==> src/rtl/stc_aloader_pkg.sv <==
// Shared definitions for the sparse-tensor-core A-operand loader.
// FSM encodings and counter-width helpers used by the loader and its address generator.
package stc_aloader_pkg;

    localparam int unsigned ST_W = 2;

    localparam logic [ST_W-1:0] ST_IDLE   = 2'd0;
    localparam logic [ST_W-1:0] ST_LOAD   = 2'd1;
    localparam logic [ST_W-1:0] ST_FILLED = 2'd2;

    // Bits needed to hold values 0..n inclusive.
    function automatic int unsigned cnt_width(input int unsigned n);
        return $clog2(n + 1);
    endfunction

endpackage

==> src/rtl/stc_aloader_addrgen.sv <==
// Request address generator: running per-array row addresses and request counter.
// Even requests fetch the value row, odd requests the col-index row; both rows advance after the odd one.
module stc_aloader_addrgen
    import stc_aloader_pkg::*;
#(
    parameter int unsigned DW_ADDR = 32,
    parameter int unsigned CNT_W   = 6
) (
    input  logic               clk,
    input  logic               reset,
    input  logic               load,
    input  logic               step,
    input  logic [DW_ADDR-1:0] base_data,
    input  logic [DW_ADDR-1:0] base_cidx,
    input  logic [DW_ADDR-1:0] row_stride,
    output logic [DW_ADDR-1:0] req_addr,
    output logic [CNT_W-1:0]   req_cnt
);

    logic [DW_ADDR-1:0] data_addr;
    logic [DW_ADDR-1:0] cidx_addr;
    logic [DW_ADDR-1:0] stride;
    logic [DW_ADDR-1:0] data_addr_inc;
    logic [DW_ADDR-1:0] cidx_addr_inc;

    // Incremental row multiply; wraps modulo 2^DW_ADDR.
    always_comb begin
        data_addr_inc = data_addr + stride;
        cidx_addr_inc = cidx_addr + stride;
    end

    always_ff @(posedge clk) begin
        if (reset) begin
            data_addr <= '0;
            cidx_addr <= '0;
            stride    <= '0;
            req_addr  <= '0;
            req_cnt   <= '0;
        end else if (load) begin
            data_addr <= base_data;
            cidx_addr <= base_cidx;
            stride    <= row_stride;
            req_addr  <= base_data;
            req_cnt   <= '0;
        end else if (step) begin
            req_cnt <= req_cnt + CNT_W'(1);
            if (!req_cnt[0]) begin
                req_addr <= cidx_addr;
            end else begin
                data_addr <= data_addr_inc;
                cidx_addr <= cidx_addr_inc;
                req_addr  <= data_addr_inc;
            end
        end
    end

endmodule

==> src/rtl/stc_aloader.sv <==
// Writer side of the sparse-tensor-core A-operand buffer.
// Fetches an M-row compressed tile (value beat + col-index beat per row) and writes it into the buffer.
module stc_aloader
    import stc_aloader_pkg::*;
#(
    parameter int unsigned M       = 16,
    parameter int unsigned DW_MEM  = 512,
    parameter int unsigned DW_COL  = 4,
    parameter int unsigned DW_ADDR = 32,
    parameter int unsigned MAX_OUT = 4
) (
    input  logic               clk,
    input  logic               reset,
    input  logic               start,
    input  logic [DW_ADDR-1:0] base_data,
    input  logic [DW_ADDR-1:0] base_cidx,
    input  logic [DW_ADDR-1:0] row_stride,
    output logic               busy,
    output logic               done,
    output logic               mem_req_valid,
    input  logic               mem_req_ready,
    output logic [DW_ADDR-1:0] mem_req_addr,
    input  logic               mem_rsp_valid,
    output logic               mem_rsp_ready,
    input  logic [DW_MEM-1:0]  mem_rsp_data,
    output logic               write_data_en,
    output logic               write_cidx_en,
    output logic [DW_COL-1:0]  idx,
    output logic [DW_MEM-1:0]  A_data_input,
    output logic [DW_MEM-1:0]  A_colidx_input,
    output logic               tile_valid,
    input  logic               tile_consumed
);

    localparam int unsigned BEATS = 2 * M;
    localparam int unsigned CNT_W = cnt_width(BEATS);
    localparam int unsigned OUT_W = cnt_width(MAX_OUT);

    logic [ST_W-1:0]  state;
    logic [ST_W-1:0]  state_nxt;
    logic             load;
    logic             req_fire;
    logic             rsp_fire;
    logic [CNT_W-1:0] req_cnt;
    logic [CNT_W-1:0] req_cnt_nxt;
    logic [CNT_W-1:0] rsp_cnt;
    logic [CNT_W-1:0] rsp_cnt_nxt;
    logic [OUT_W-1:0] outst;
    logic [OUT_W-1:0] outst_nxt;
    logic             req_valid_nxt;
    logic             done_nxt;

    always_comb begin
        req_fire = mem_req_valid & mem_req_ready;
        rsp_fire = mem_rsp_valid & mem_rsp_ready;
    end

    stc_aloader_addrgen #(
        .DW_ADDR (DW_ADDR),
        .CNT_W   (CNT_W)
    ) u_addrgen (
        .clk        (clk),
        .reset      (reset),
        .load       (load),
        .step       (req_fire),
        .base_data  (base_data),
        .base_cidx  (base_cidx),
        .row_stride (row_stride),
        .req_addr   (mem_req_addr),
        .req_cnt    (req_cnt)
    );

    always_ff @(posedge clk) begin
        if (reset) begin
            state <= ST_IDLE;
        end else begin
            state <= state_nxt;
        end
    end

    // Next state plus next-cycle counter values that feed the registered outputs.
    always_comb begin
        state_nxt     = state;
        load          = 1'b0;
        done_nxt      = 1'b0;
        case (state)
            ST_IDLE: begin
                if (start) begin
                    state_nxt = ST_LOAD;
                    load      = 1'b1;
                end
            end
            ST_LOAD: begin
                if (rsp_cnt == CNT_W'(BEATS)) begin
                    state_nxt = ST_FILLED;
                end
            end
            ST_FILLED: begin
                if (tile_consumed) begin
                    state_nxt = ST_IDLE;
                    done_nxt  = 1'b1;
                end
            end
            default: state_nxt = ST_IDLE;
        endcase

        req_cnt_nxt = load ? '0 : req_cnt + CNT_W'(req_fire);
        rsp_cnt_nxt = load ? '0 : rsp_cnt + CNT_W'(rsp_fire);
        outst_nxt   = load ? '0 : outst + OUT_W'(req_fire) - OUT_W'(rsp_fire);

        // Built from next-cycle values so valid can only fall after a handshake.
        req_valid_nxt = (state_nxt == ST_LOAD) &&
                        (req_cnt_nxt < CNT_W'(BEATS)) &&
                        (outst_nxt < OUT_W'(MAX_OUT));
    end

    always_ff @(posedge clk) begin
        if (reset) begin
            rsp_cnt       <= '0;
            outst         <= '0;
            mem_req_valid <= 1'b0;
            mem_rsp_ready <= 1'b0;
            busy          <= 1'b0;
            done          <= 1'b0;
            tile_valid    <= 1'b0;
        end else begin
            rsp_cnt       <= rsp_cnt_nxt;
            outst         <= outst_nxt;
            mem_req_valid <= req_valid_nxt;
            mem_rsp_ready <= (state_nxt == ST_LOAD);
            busy          <= (state_nxt != ST_IDLE);
            done          <= done_nxt;
            tile_valid    <= (state_nxt == ST_FILLED);
        end
    end

    // Buffer write port: beat k lands one cycle after its handshake, row k>>1.
    always_ff @(posedge clk) begin
        if (reset) begin
            write_data_en  <= 1'b0;
            write_cidx_en  <= 1'b0;
            idx            <= '0;
            A_data_input   <= '0;
            A_colidx_input <= '0;
        end else begin
            write_data_en <= rsp_fire & ~rsp_cnt[0];
            write_cidx_en <= rsp_fire &  rsp_cnt[0];
            if (rsp_fire) begin
                idx <= DW_COL'(rsp_cnt >> 1);
                if (!rsp_cnt[0]) begin
                    A_data_input <= mem_rsp_data;
                end else begin
                    A_colidx_input <= mem_rsp_data;
                end
            end
        end
    end

endmodule

==> config.mk <==
export PLATFORM = asap7
export DESIGN_NAME = stc_aloader
export DESIGN_NICKNAME = d
export VERILOG_FILES = /design/src/rtl/stc_aloader_pkg.sv /design/src/rtl/stc_aloader_addrgen.sv /design/src/rtl/stc_aloader.sv
export SDC_FILE = /design/constraint.sdc
export NUM_CORES = 2
export LEC_CHECK = 0
export BUFFER_PORTS_ARGS = -buffer_cell BUFx2_ASAP7_75t_R
export CAP_MARGIN = 20
export CORE_AREA = 1 1 57 57.2
export CORNER = WC
export DETAILED_ROUTE_END_ITERATION = 7
export DIE_AREA = 0 0 58 58.2
export GPL_TIMING_DRIVEN = 0
export PLACE_DENSITY_LB_ADDON = 0.1
export SYNTH_ARGS = -nofsm -noshare
export SYNTH_HDL_FRONTEND = slang
export SYNTH_SLANG_ARGS = --single-unit
==> constraint.sdc <==
# times in ps, capacitances in fF
create_clock -name clk -period 635 [get_ports clk]
set_input_delay 31.75 -clock clk [delete_from_list [all_inputs] [get_ports clk]]
set_output_delay 31.75 -clock clk [all_outputs]
set_load 2 [all_outputs]
==> asap7_excerpts/config.mk <==
# Excerpt of asap7/config.mk
# A value set with ?= is a default, which the design's own settings replace.
export DONT_USE_CELLS          = *x1p*_ASAP7* *xp*_ASAP7*
export DONT_USE_CELLS          += SDF* ICG*
export IO_PLACER_H             ?= M4
export IO_PLACER_V             ?= M5
export MIN_ROUTING_LAYER       ?= M2
export MIN_CLK_ROUTING_LAYER   ?= M4
export MAX_ROUTING_LAYER       ?= M7
==> asap7_excerpts/tech.lef <==
# Excerpt of asap7/lef/asap7_tech_1x_201209.lef
LAYER M2
  TYPE ROUTING ;
  DIRECTION HORIZONTAL ;
  WIDTH 0.018 ;
  PITCH 0.045 0.036 ;
END M2
LAYER M3
  TYPE ROUTING ;
  DIRECTION VERTICAL ;
  PITCH 0.036 ;
  WIDTH 0.018 ;
END M3
LAYER M4
  TYPE ROUTING ;
  DIRECTION HORIZONTAL ;
  PITCH 0.048 ;
  WIDTH 0.024 ;
END M4
LAYER M5
  TYPE ROUTING ;
  DIRECTION VERTICAL ;
  PITCH 0.048 ;
  WIDTH 0.024 ;
END M5
LAYER M6
  TYPE ROUTING ;
  DIRECTION HORIZONTAL ;
  PITCH 0.064 ;
  WIDTH 0.032 ;
END M6
LAYER M7
  TYPE ROUTING ;
  DIRECTION VERTICAL ;
  PITCH 0.064 ;
  WIDTH 0.032 ;
  TYPE ROUTING ;
  DIRECTION VERTICAL ;
END M7
# Excerpt of asap7/lef/asap7sc7p5t_28_R_1x_220121a.lef
SITE asap7sc7p5t
  CLASS CORE ;
  SIZE 0.054 BY 0.270 ;
END asap7sc7p5t
==> asap7_excerpts/setRC.tcl <==
# Excerpt of asap7/setRC.tcl
# kohm/um and fF/um, for estimates until the routed wires are extracted.
set_layer_rc -layer M2 -resistance 4.62311E-02 -capacitance 1.84542E-01
set_layer_rc -layer M3 -resistance 3.63251E-02 -capacitance 1.53955E-01
set_layer_rc -layer M4 -resistance 2.03083E-02 -capacitance 1.89434E-01
set_layer_rc -layer M5 -resistance 1.93005E-02 -capacitance 1.71593E-01
set_layer_rc -layer M6 -resistance 1.18619E-02 -capacitance 1.76146E-01
set_layer_rc -layer M7 -resistance 1.25311E-02 -capacitance 1.47030E-01
set_wire_rc -signal -resistance 3.23151E-02 -capacitance 1.73323E-01
set_wire_rc -clock -resistance 5.13971E-02 -capacitance 1.44549E-01
==> asap7_excerpts/cells.lib <==
/* An excerpt, not the whole library; the values are those that the flow read. It holds, for a
   selection of cell families, the type with the most instances after synthesis. Some cells of the
   worst setup path after synthesis are included. Some of that path's arcs have their delay table,
   with only the index points near the path's slews and loads. Of an arc's conditions, only those
   that set its delay on the path are kept. Units and nominal conditions, the same in each file, are
   given once. Other cells, attributes and tables are omitted. */
/* asap7/lib/NLDM/asap7sc7p5t_AO_RVT_SS_nldm_211120.lib.gz */
library (asap7sc7p5t_AO_RVT_SS_nldm_211120) {
  delay_model : table_lookup;
  capacitive_load_unit (1,ff);
  leakage_power_unit : "1pW";
  time_unit : "1ps";
  voltage_unit : "1V";
  nom_temperature : 100;
  nom_voltage : 0.63;
  operating_conditions (PVT_0P63V_100C) {
    process : 1;
    temperature : 100;
    voltage : 0.63;
  }
  lu_table_template (delay_template_7x7_x1) {
    variable_1 : input_net_transition;
    variable_2 : total_output_net_capacitance;
  }
  cell (AO221x1_ASAP7_75t_R) {
    area : 0.1458;
    pin (Y) {
      direction : output;
      function : "(A1 * A2) + (B1 * B2) + (C)";
      timing () {
        related_pin : "B2";
        timing_sense : positive_unate;
        timing_type : combinational;
        when : "(A1 * !A2 * B1 * !C)";
        cell_rise (delay_template_7x7_x1) {
          index_1 ("10, 20, 40, 80");
          index_2 ("0.72, 1.44");
          values ( \
            "34.6138, 40.4949", \
            "37.059, 42.929", \
            "41.9991, 47.876", \
            "50.1385, 56.2035" \
          );
        }
      }
    }
    pin (A1) {
      direction : input;
      capacitance : 0.437155;
    }
    pin (A2) {
      direction : input;
      capacitance : 0.404668;
    }
    pin (B1) {
      direction : input;
      capacitance : 0.483656;
    }
    pin (B2) {
      direction : input;
      capacitance : 0.451061;
    }
    pin (C) {
      direction : input;
      capacitance : 0.447895;
    }
  }
}
/* asap7/lib/NLDM/asap7sc7p5t_INVBUF_RVT_SS_nldm_220122.lib.gz */
library (asap7sc7p5t_INVBUF_RVT_SS_nldm_211120) {
  lu_table_template (delay_template_7x7_x1) {
    variable_1 : input_net_transition;
    variable_2 : total_output_net_capacitance;
  }
  cell (BUFx2_ASAP7_75t_R) {
    area : 0.0729;
    leakage_power () {
      value : 1885.9;
    }
    pin (Y) {
      direction : output;
      function : "A";
    }
    pin (A) {
      direction : input;
      capacitance : 0.5065;
    }
  }
  cell (INVx1_ASAP7_75t_R) {
    area : 0.04374;
    leakage_power () {
      value : 707.158;
    }
    pin (Y) {
      direction : output;
      function : "!A";
      timing () {
        related_pin : "A";
        timing_sense : negative_unate;
        timing_type : combinational;
        cell_rise (delay_template_7x7_x1) {
          index_1 ("40, 80");
          index_2 ("2.88, 5.76");
          values ( \
            "36.9058, 55.3468", \
            "49.924, 70.5385" \
          );
        }
      }
    }
    pin (A) {
      direction : input;
      capacitance : 0.578766;
    }
  }
}
/* asap7/lib/NLDM/asap7sc7p5t_SEQ_RVT_SS_nldm_220123.lib */
library (asap7sc7p5t_SEQ_RVT_SS_nldm_220123) {
  lu_table_template (delay_template_7x7) {
    variable_1 : input_net_transition;
    variable_2 : total_output_net_capacitance;
  }
  cell (DFFHQNx1_ASAP7_75t_R) {
    area : 0.2916;
    leakage_power () {
      value : 3148.24;
    }
    pin (QN) {
      direction : output;
      function : "IQN";
      timing () {
        related_pin : "CLK";
        timing_sense : non_unate;
        timing_type : rising_edge;
        cell_fall (delay_template_7x7) {
          index_1 ("5, 10");
          index_2 ("1.44, 2.88");
          values ( \
            "77.2515, 90.3294", \
            "79.0601, 92.1511" \
          );
        }
      }
    }
    pin (CLK) {
      direction : input;
      capacitance : 0.446638;
    }
    pin (D) {
      direction : input;
      capacitance : 0.524726;
    }
    ff (IQN,IQNN) {
      clocked_on : "CLK";
      next_state : "!D";
    }
  }
}
/* asap7/lib/NLDM/asap7sc7p5t_SIMPLE_RVT_SS_nldm_211120.lib.gz */
library (asap7sc7p5t_SIMPLE_RVT_SS_nldm_211120) {
  lu_table_template (delay_template_7x7_x1) {
    variable_1 : input_net_transition;
    variable_2 : total_output_net_capacitance;
  }
  cell (XNOR2x2_ASAP7_75t_R) {
    area : 0.16038;
    pin (Y) {
      direction : output;
      function : "(A * B) + (!A * !B)";
      timing () {
        related_pin : "B";
        timing_sense : negative_unate;
        timing_type : combinational;
        when : "!A";
        cell_fall (delay_template_7x7_x1) {
          index_1 ("10, 20, 40");
          index_2 ("1.44, 2.88, 5.76");
          values ( \
            "52.9318, 58.5412, 67.5719", \
            "55.9515, 61.5495, 70.5937", \
            "61.3654, 66.9726, 76.0082" \
          );
        }
      }
    }
    pin (A) {
      direction : input;
      capacitance : 0.902191;
    }
    pin (B) {
      direction : input;
      capacitance : 0.858791;
    }
  }
}
-- Word level (Yosys, flattened, before mapping)
Index checks and enable logic that the tools add are counted.
- bits of input ports: 614
- output and inout bits: 1067
- register bits after elaboration: 1180
- magnitude comparators: 2
- equal/unequal tests: 5
- muxes and demuxes: 18
- add/sub/neg operators: 7
- bitwise gates (word level): 6
- reduce and logical (&&, ||, !) cells: 11
- operators by type and width (kind ; number):
    32-bit 2-to-1 mux ; 9
    32-bit adder ; 2
    6-bit by 1-bit adder with 6-bit output ; 2
    6-bit by 1-bit adder with 6-bit output (second input constant) ; 1
    6-bit == test (second input constant) ; 1
    6-bit less-than comparator (second input constant) ; 1
    2-bit 2-to-1 mux ; 3
    6-bit 2-to-1 mux ; 1
    2-bit case mux with 3 select lines ; 1
    2-bit AND reduction ; 3
    2-bit nonzero test ; 3
    1-bit bitwise AND ; 4
    2-bit by 1-bit == test with 1-bit output (second input constant) ; 2
    2-bit == test (second input constant) ; 2
    2-bit OR reduction ; 2
    3-bit by 1-bit adder with 3-bit output ; 1
    3-bit less-than comparator (second input constant) ; 1
    1-bit 2-to-1 mux ; 3
    3-bit 2-to-1 mux ; 1
    3-bit by 1-bit subtractor with 3-bit output ; 1
    1-bit logical AND ; 2
    2-bit logical NOT ; 1
    1-bit inverter ; 2

-- Depth between registers and ports, before layout
- word-level depth: 6
- depth in mapped cells: 13
- gate-level depth less buffers: 11

-- Cells and area by module
A second synthesis with hierarchy kept.
- cell total of the unflattened synthesis: 6927
- area total of the unflattened synthesis: 838.671 um2
- by module, submodules not included (module ; cells each ; times used ; area each (um2)):
    stc_aloader ; 5578 ; 1 ; 673.567
    stc_aloader_addrgen ; 1349 ; 1 ; 165.104

-- Worst setup path before layout
No wires, ideal clock.
- path type: register -> register
- start point: register u_addrgen.stride[1]
- end point: register u_addrgen.cidx_addr[24]
- slack: 31.0 ps
- setup time: 8.5 ps
- arrival time: 595.6 ps
- stages on the path, launching flop included: 13
- cell sequence: DFFHQNx1 > INVx1 > FAx1 > MAJx2 > AOI211x1 > OA21x2 > AO221x1 > AO21x1 > AO31x2 > XNOR2x2 > OR3x1 > AO32x1 > BUFx2
- cells in the longest elaborated chain, start to end: 4
- ends and longest elaborated chain (what ; line ; text):
    from (decl) ; stc_aloader_addrgen.sv:22 ; logic [DW_ADDR-1:0] stride;
    from (signal assigned) ; stc_aloader_addrgen.sv:42 ; stride <= row_stride;
    32-bit adder ; stc_aloader_addrgen.sv:29 ; cidx_addr_inc = cidx_addr + stride;
    32-bit 2-to-1 mux ; stc_aloader_addrgen.sv:47 ; if (!req_cnt[0]) begin
    32-bit 2-to-1 mux ; stc_aloader_addrgen.sv:45 ; end else if (step) begin
    32-bit 2-to-1 mux ; stc_aloader_addrgen.sv:39 ; end else if (load) begin
    to (signal assigned) ; stc_aloader_addrgen.sv:41 ; cidx_addr <= base_cidx;
    to (signal assigned) ; stc_aloader_addrgen.sv:51 ; cidx_addr <= cidx_addr_inc;
    to (decl) ; stc_aloader_addrgen.sv:21 ; logic [DW_ADDR-1:0] cidx_addr;
Every way passes these cells. The select of a mux whose other input is x is not followed.
A chain may end at the register's enable or synchronous reset.

-- Worst setup path after layout
- start point: register u_addrgen.stride[0]
- end point: register u_addrgen.cidx_addr[20]
The elaborated chain is that of the path after synthesis.

-- Use of the excerpt's cells after synthesis
- cells by type (cell ; number ; area of all instances (um2)):
    BUFx2 ; 1640 ; 119.556
    DFFHQNx1 ; 1178 ; 343.505
    INVx1 ; 1126 ; 49.251
    XNOR2x2 ; 62 ; 9.944
    AO221x1 ; 19 ; 2.770
    other types (40) ; 3052 ; 317.494
    all cells ; 7077 ; 842.520

-- Slew, load and delay along the worst setup path after synthesis
No wires, ideal clock.
- path type: register -> register
- clock arrival at the launching flip-flop: 0.0 ps
- arc by arc (cell ; arc ; edges ; input transition (ps) ; fanout ; load capacitance (fF) ; cell delay (ps) ; arrival at the output (ps)):
    DFFHQNx1 ; CLK->QN ; rise->fall ; 0.0 ; 5 ; 2.26 ; 82.9 ; 82.9
    INVx1 ; A->Y ; fall->rise ; 48.6 ; 3 ; 3.81 ; 45.8 ; 128.7
    FAx1 ; A->CON ; rise->fall ; 63.6 ; 2 ; 1.77 ; 45.9 ; 174.7
    MAJx2 ; C->Y ; fall->fall ; 58.0 ; 2 ; 1.72 ; 55.9 ; 230.6
    AOI211x1 ; A2->Y ; fall->rise ; 21.8 ; 2 ; 1.02 ; 26.4 ; 257.0
    OA21x2 ; A1->Y ; rise->rise ; 36.7 ; 6 ; 3.92 ; 50.0 ; 307.0
    AO221x1 ; B2->Y ; rise->rise ; 36.2 ; 1 ; 0.53 ; 39.5 ; 346.5
    AO21x1 ; A2->Y ; rise->rise ; 19.0 ; 3 ; 2.75 ; 42.9 ; 389.4
    AO31x2 ; A3->Y ; rise->rise ; 45.4 ; 1 ; 0.86 ; 36.1 ; 425.5
    XNOR2x2 ; B->Y ; rise->fall ; 16.9 ; 2 ; 1.38 ; 54.8 ; 480.3
    OR3x1 ; C->Y ; fall->fall ; 18.7 ; 1 ; 0.38 ; 43.4 ; 523.7
    AO32x1 ; A2->Y ; fall->fall ; 15.6 ; 1 ; 0.51 ; 43.1 ; 566.8
    BUFx2 ; A->Y ; fall->fall ; 16.6 ; 1 ; 0.52 ; 28.8 ; 595.6
- arrival time: 595.6 ps
- data required time: 626.5 ps
- slack: 31.0 ps

==> results by group <==
Critical path
  • CP arrival: 793 ps
  • Worst R2R End: u_addrgen.cidx_addr[20]$_SDFFE_PP0P_
  • CP cell instances: BUFx6f -> NOR2x2 -> FAx1 -> MAJx2 -> AOI211x1 -> OA21x2 -> AO221x1 -> AO21x2 -> BUFx3 -> XNOR2x2 -> AND2x2 -> XNOR2x2 -> AO22x1
  • Reg2reg path depth: 13
  • CP Capture Type: flop
  • Reg2reg setup slack: -11 ps
  • Kind of critical path: reg -> reg
  • Crit start category: flop
  • CP required: 781 ps
  • Worst path max stage delay: 79 ps
  • Cell mode on critical path: XNOR2x2
  • Slowest cell on crit path: DFFHQNx1
  • Crit path max fanout: 5
  • Reg2reg start: u_addrgen.stride[0]$_SDFFE_PP0P_

Synthesis
  • Synth Area per Inst: 0.119 um^2
  • Mapped cell area: 843 um^2
  • Gate Count Post-Synth: 7077
  • Ys flop type: DFFHQNx1
  • Sequential share of the synthesized area: 0.408
  • Cell variety after synth: 45
  • Flops & latches, synth: 1178
  • Syn Nets: 7694
  • Ys async rst share: 0
  • Yosys Warn Count: 1

Detailed routing
  • DRC: 0
  • Final ANT Viol Nets: 0
  • Initial DRT Pass Iterations: 4
  • Initial drt markers: 1519
  • Wire per inst: 3.53 um
  • Via Count: 84231
  • Via-to-Cell Ratio: 7.05
  • Total Wirelength: 42200 um

Timing
  • Worst Tran Pin Value: 221 ps
  • Final worst-path setup slack: -11.4 ps
  • Final Hold Fails: 0
  • Relative slew slack: 0.309
  • WHS: 10.8 ps
  • Pins Over Slew Limit: 0
  • Achievable Freq: 1550 MHz
  • RSZ-0062 raised after global routing: yes
  • Clk_skew: 14.4 ps
  • # setup viols final: 5
  • Post-route clock period utilization: 1.02
  • Minimum clock period: 646 ps

Global routing
  • Global-route wire length before repair: 55000 um
  • Number of global-route vias before repair: 71205
  • Total track usage: 0.142
  • Largest net degree at the start of global routing: 21
  • GR Overflow Total: 0

Clocking
  • Num CTS Buffers: 83
  • Worst skew pair latency: 162 ps
  • Clock Tree Buf Depth: 4
  • Clock tree sinks: 1178
  • Root Buffer: BUFx16f
  • CTS clk-pin slew, worst paths: 21 ps
  • CTS tree: built
  • Htree depth: 3

Worst hold path
  • Hold WC Path Type: in -> reg
  • HP Start: mem_rsp_data[182]
  • Hold depth: 5
  • Hold-critical path endpoint: A_data_input[182]$_SDFFE_PP0P_

Die
  • CORE AREA: 3130 um^2
  • Die area: 3380 um^2
  • Initial Utilization: 0.269
  • # rows: 207
  • Die width: 58 um
  • Die height: 58.2 um
  • Number of I/O pins: 1681

Finish
  • Most frequent cells in the layout: 5722 x BUFx2, 1178 x DFFHQNx1, 1124 x INVx1
  • Share of cells above drive strength 1: 0.660
  • Most common cell after layout, fill and taps aside: BUFx2
  • Nets@finish: 11881
  • Diodes inserted: 0
  • End-of-flow core utilization: 0.385
  • Area Overhead vs Synth: 43.1%

Run status
  • Violated checks: setup timing
  • Status: complete, but fails checks

Flow run
  • Max Cap Viol: 0

Power and ir drop
  • Leak: 18.7 uW
  • Cell area power density: 3970 nW/um^2
  • Max VDD drop: 2.78 mV

Place
  • Hpwl dp: 33600 um
  • # port buffers: 1679
  • GPL Wtd Cong: 0.648
[final cells by class]
type / count / area [um^2]
Buffer: 1656 / 122
Clock buffer: 126 / 42.4
Clock inverter: 14 / 2.03
Fill cell: 16770 / 1920
Inverter: 1127 / 49.3
Multi-Input combinational cell: 3113 / 329
Sequential cell: 1178 / 344
Tap cell: 623 / 18.2
Timing Repair Buffer: 4105 / 299
[cells in the mapped netlist, types with 34 or more instances]
library cell | n | area share
DFFHQNx1 | 1178 | 0.41
BUFx2 | 1640 | 0.14
OAI21x1 | 36 | 0.0050
AND3x1 | 34 | 0.0035
AOI21x1 | 38 | 0.0053
OR2x2 | 69 | 0.0072
XNOR2x2 | 62 | 0.012
NOR2x1 | 38 | 0.0039
OA211x2 | 1121 | 0.16
MAJx2 | 43 | 0.0067
AO21x1 | 1102 | 0.11
OR3x1 | 49 | 0.0051
OA21x2 | 68 | 0.0082
NAND2x1 | 133 | 0.014
XOR2x2 | 71 | 0.014
AND2x2 | 106 | 0.011
INVx1 | 1126 | 0.058
[logic make-up after synthesis]
logic type               count (synthesis)  synth area share
flip-flops                            1178             0.408
XOR/XNOR                               145            0.0278
buffers and inverters                 2786             0.203
AO/OA/AOI/OAI                         2451             0.304
adder cells (fa/ha/maj)                 46           0.00742
AND/OR/NAND/NOR                        471            0.0498
[worst max-delay path: cells and delay by family, from the launching register on]
family	cells	cell delay, ps
AO/OA/AOI/OAI	5	244
AND/OR/NAND/NOR	2	47
XOR/XNOR	2	93
flip-flops	1	79
adder cells (fa/ha/maj)	2	97
buffers and inverters	2	66
[stage by stage]
step | worst slack (ps) | setup TNS [ps] | total power, uW | area (um^2) | std cells
final | -11.4 | -34.7 | 4780 | 1210 | 11942
after detailed placement | -109 | -68379 | 2740 | 983 | 9379
after global placement | -108 | -68480 | 2740 | 983 | 9379
after global routing | -24.4 | -178 | 4900 | 1210 | 11942
after floorplan | 31.0 | 0 | 2470 | 843 | 7077
after CTS | -17.3 | -42.0 | 4740 | 1170 | 11446
[what timing repair did]
| item | 4_1_cts | 5_1_grt |
|---|---|---|
| hold buffers | 1908 | 488 |
| setup buffers | 20 | 10 |
| resized for setup | 18 | 24 |
| setup endpoints to repair | 861 | 201 |
| pin swaps | 30 | 27 |
| cloned | 0 | 0 |
| endpoints found under the hold margin | 1161 | 394 |
[per-layer routing]
metal	track usage	routed length [um]
M2	0.301	15900
M3	0.268	18800
M4	0.0845	5480
M5	0.0429	2020
M6	0.00491	54
M7	0.000600	1
[where the power goes]
group	internal [uW]	switching (uW)
sequential	1840	29.2
clock	1170	702
combinational	530	483
[state kept, by name, summed over array words and instances (netlist names), 2 cells and up]
register and count:
A_colidx_input 512, A_data_input 512, u_addrgen.cidx_addr 32, u_addrgen.data_addr 32
u_addrgen.req_addr 32, u_addrgen.stride 32, rsp_cnt 6, u_addrgen.req_cnt 6
idx 4, outst 3, state 2
[worst max path at each step]
stage	startpoint	to	depth (start not counted)
2_1_floorplan	u_addrgen.stride[1]$_SDFFE_PP0P_	u_addrgen.cidx_addr[24]$_SDFFE_PP0P_	12
3_3_place_gp	state[0]$_SDFF_PP0_	A_colidx_input[288]$_SDFFE_PP0P_	9
3_5_place_dp	state[0]$_SDFF_PP0_	A_colidx_input[383]$_SDFFE_PP0P_	9
4_1_cts	u_addrgen.stride[0]$_SDFFE_PP0P_	u_addrgen.cidx_addr[20]$_SDFFE_PP0P_	13
5_1_grt	u_addrgen.stride[0]$_SDFFE_PP0P_	u_addrgen.cidx_addr[20]$_SDFFE_PP0P_	13
6_report	u_addrgen.stride[0]$_SDFFE_PP0P_	u_addrgen.cidx_addr[20]$_SDFFE_PP0P_	13
No activity file was read; power rests on OpenSTA's default activity.
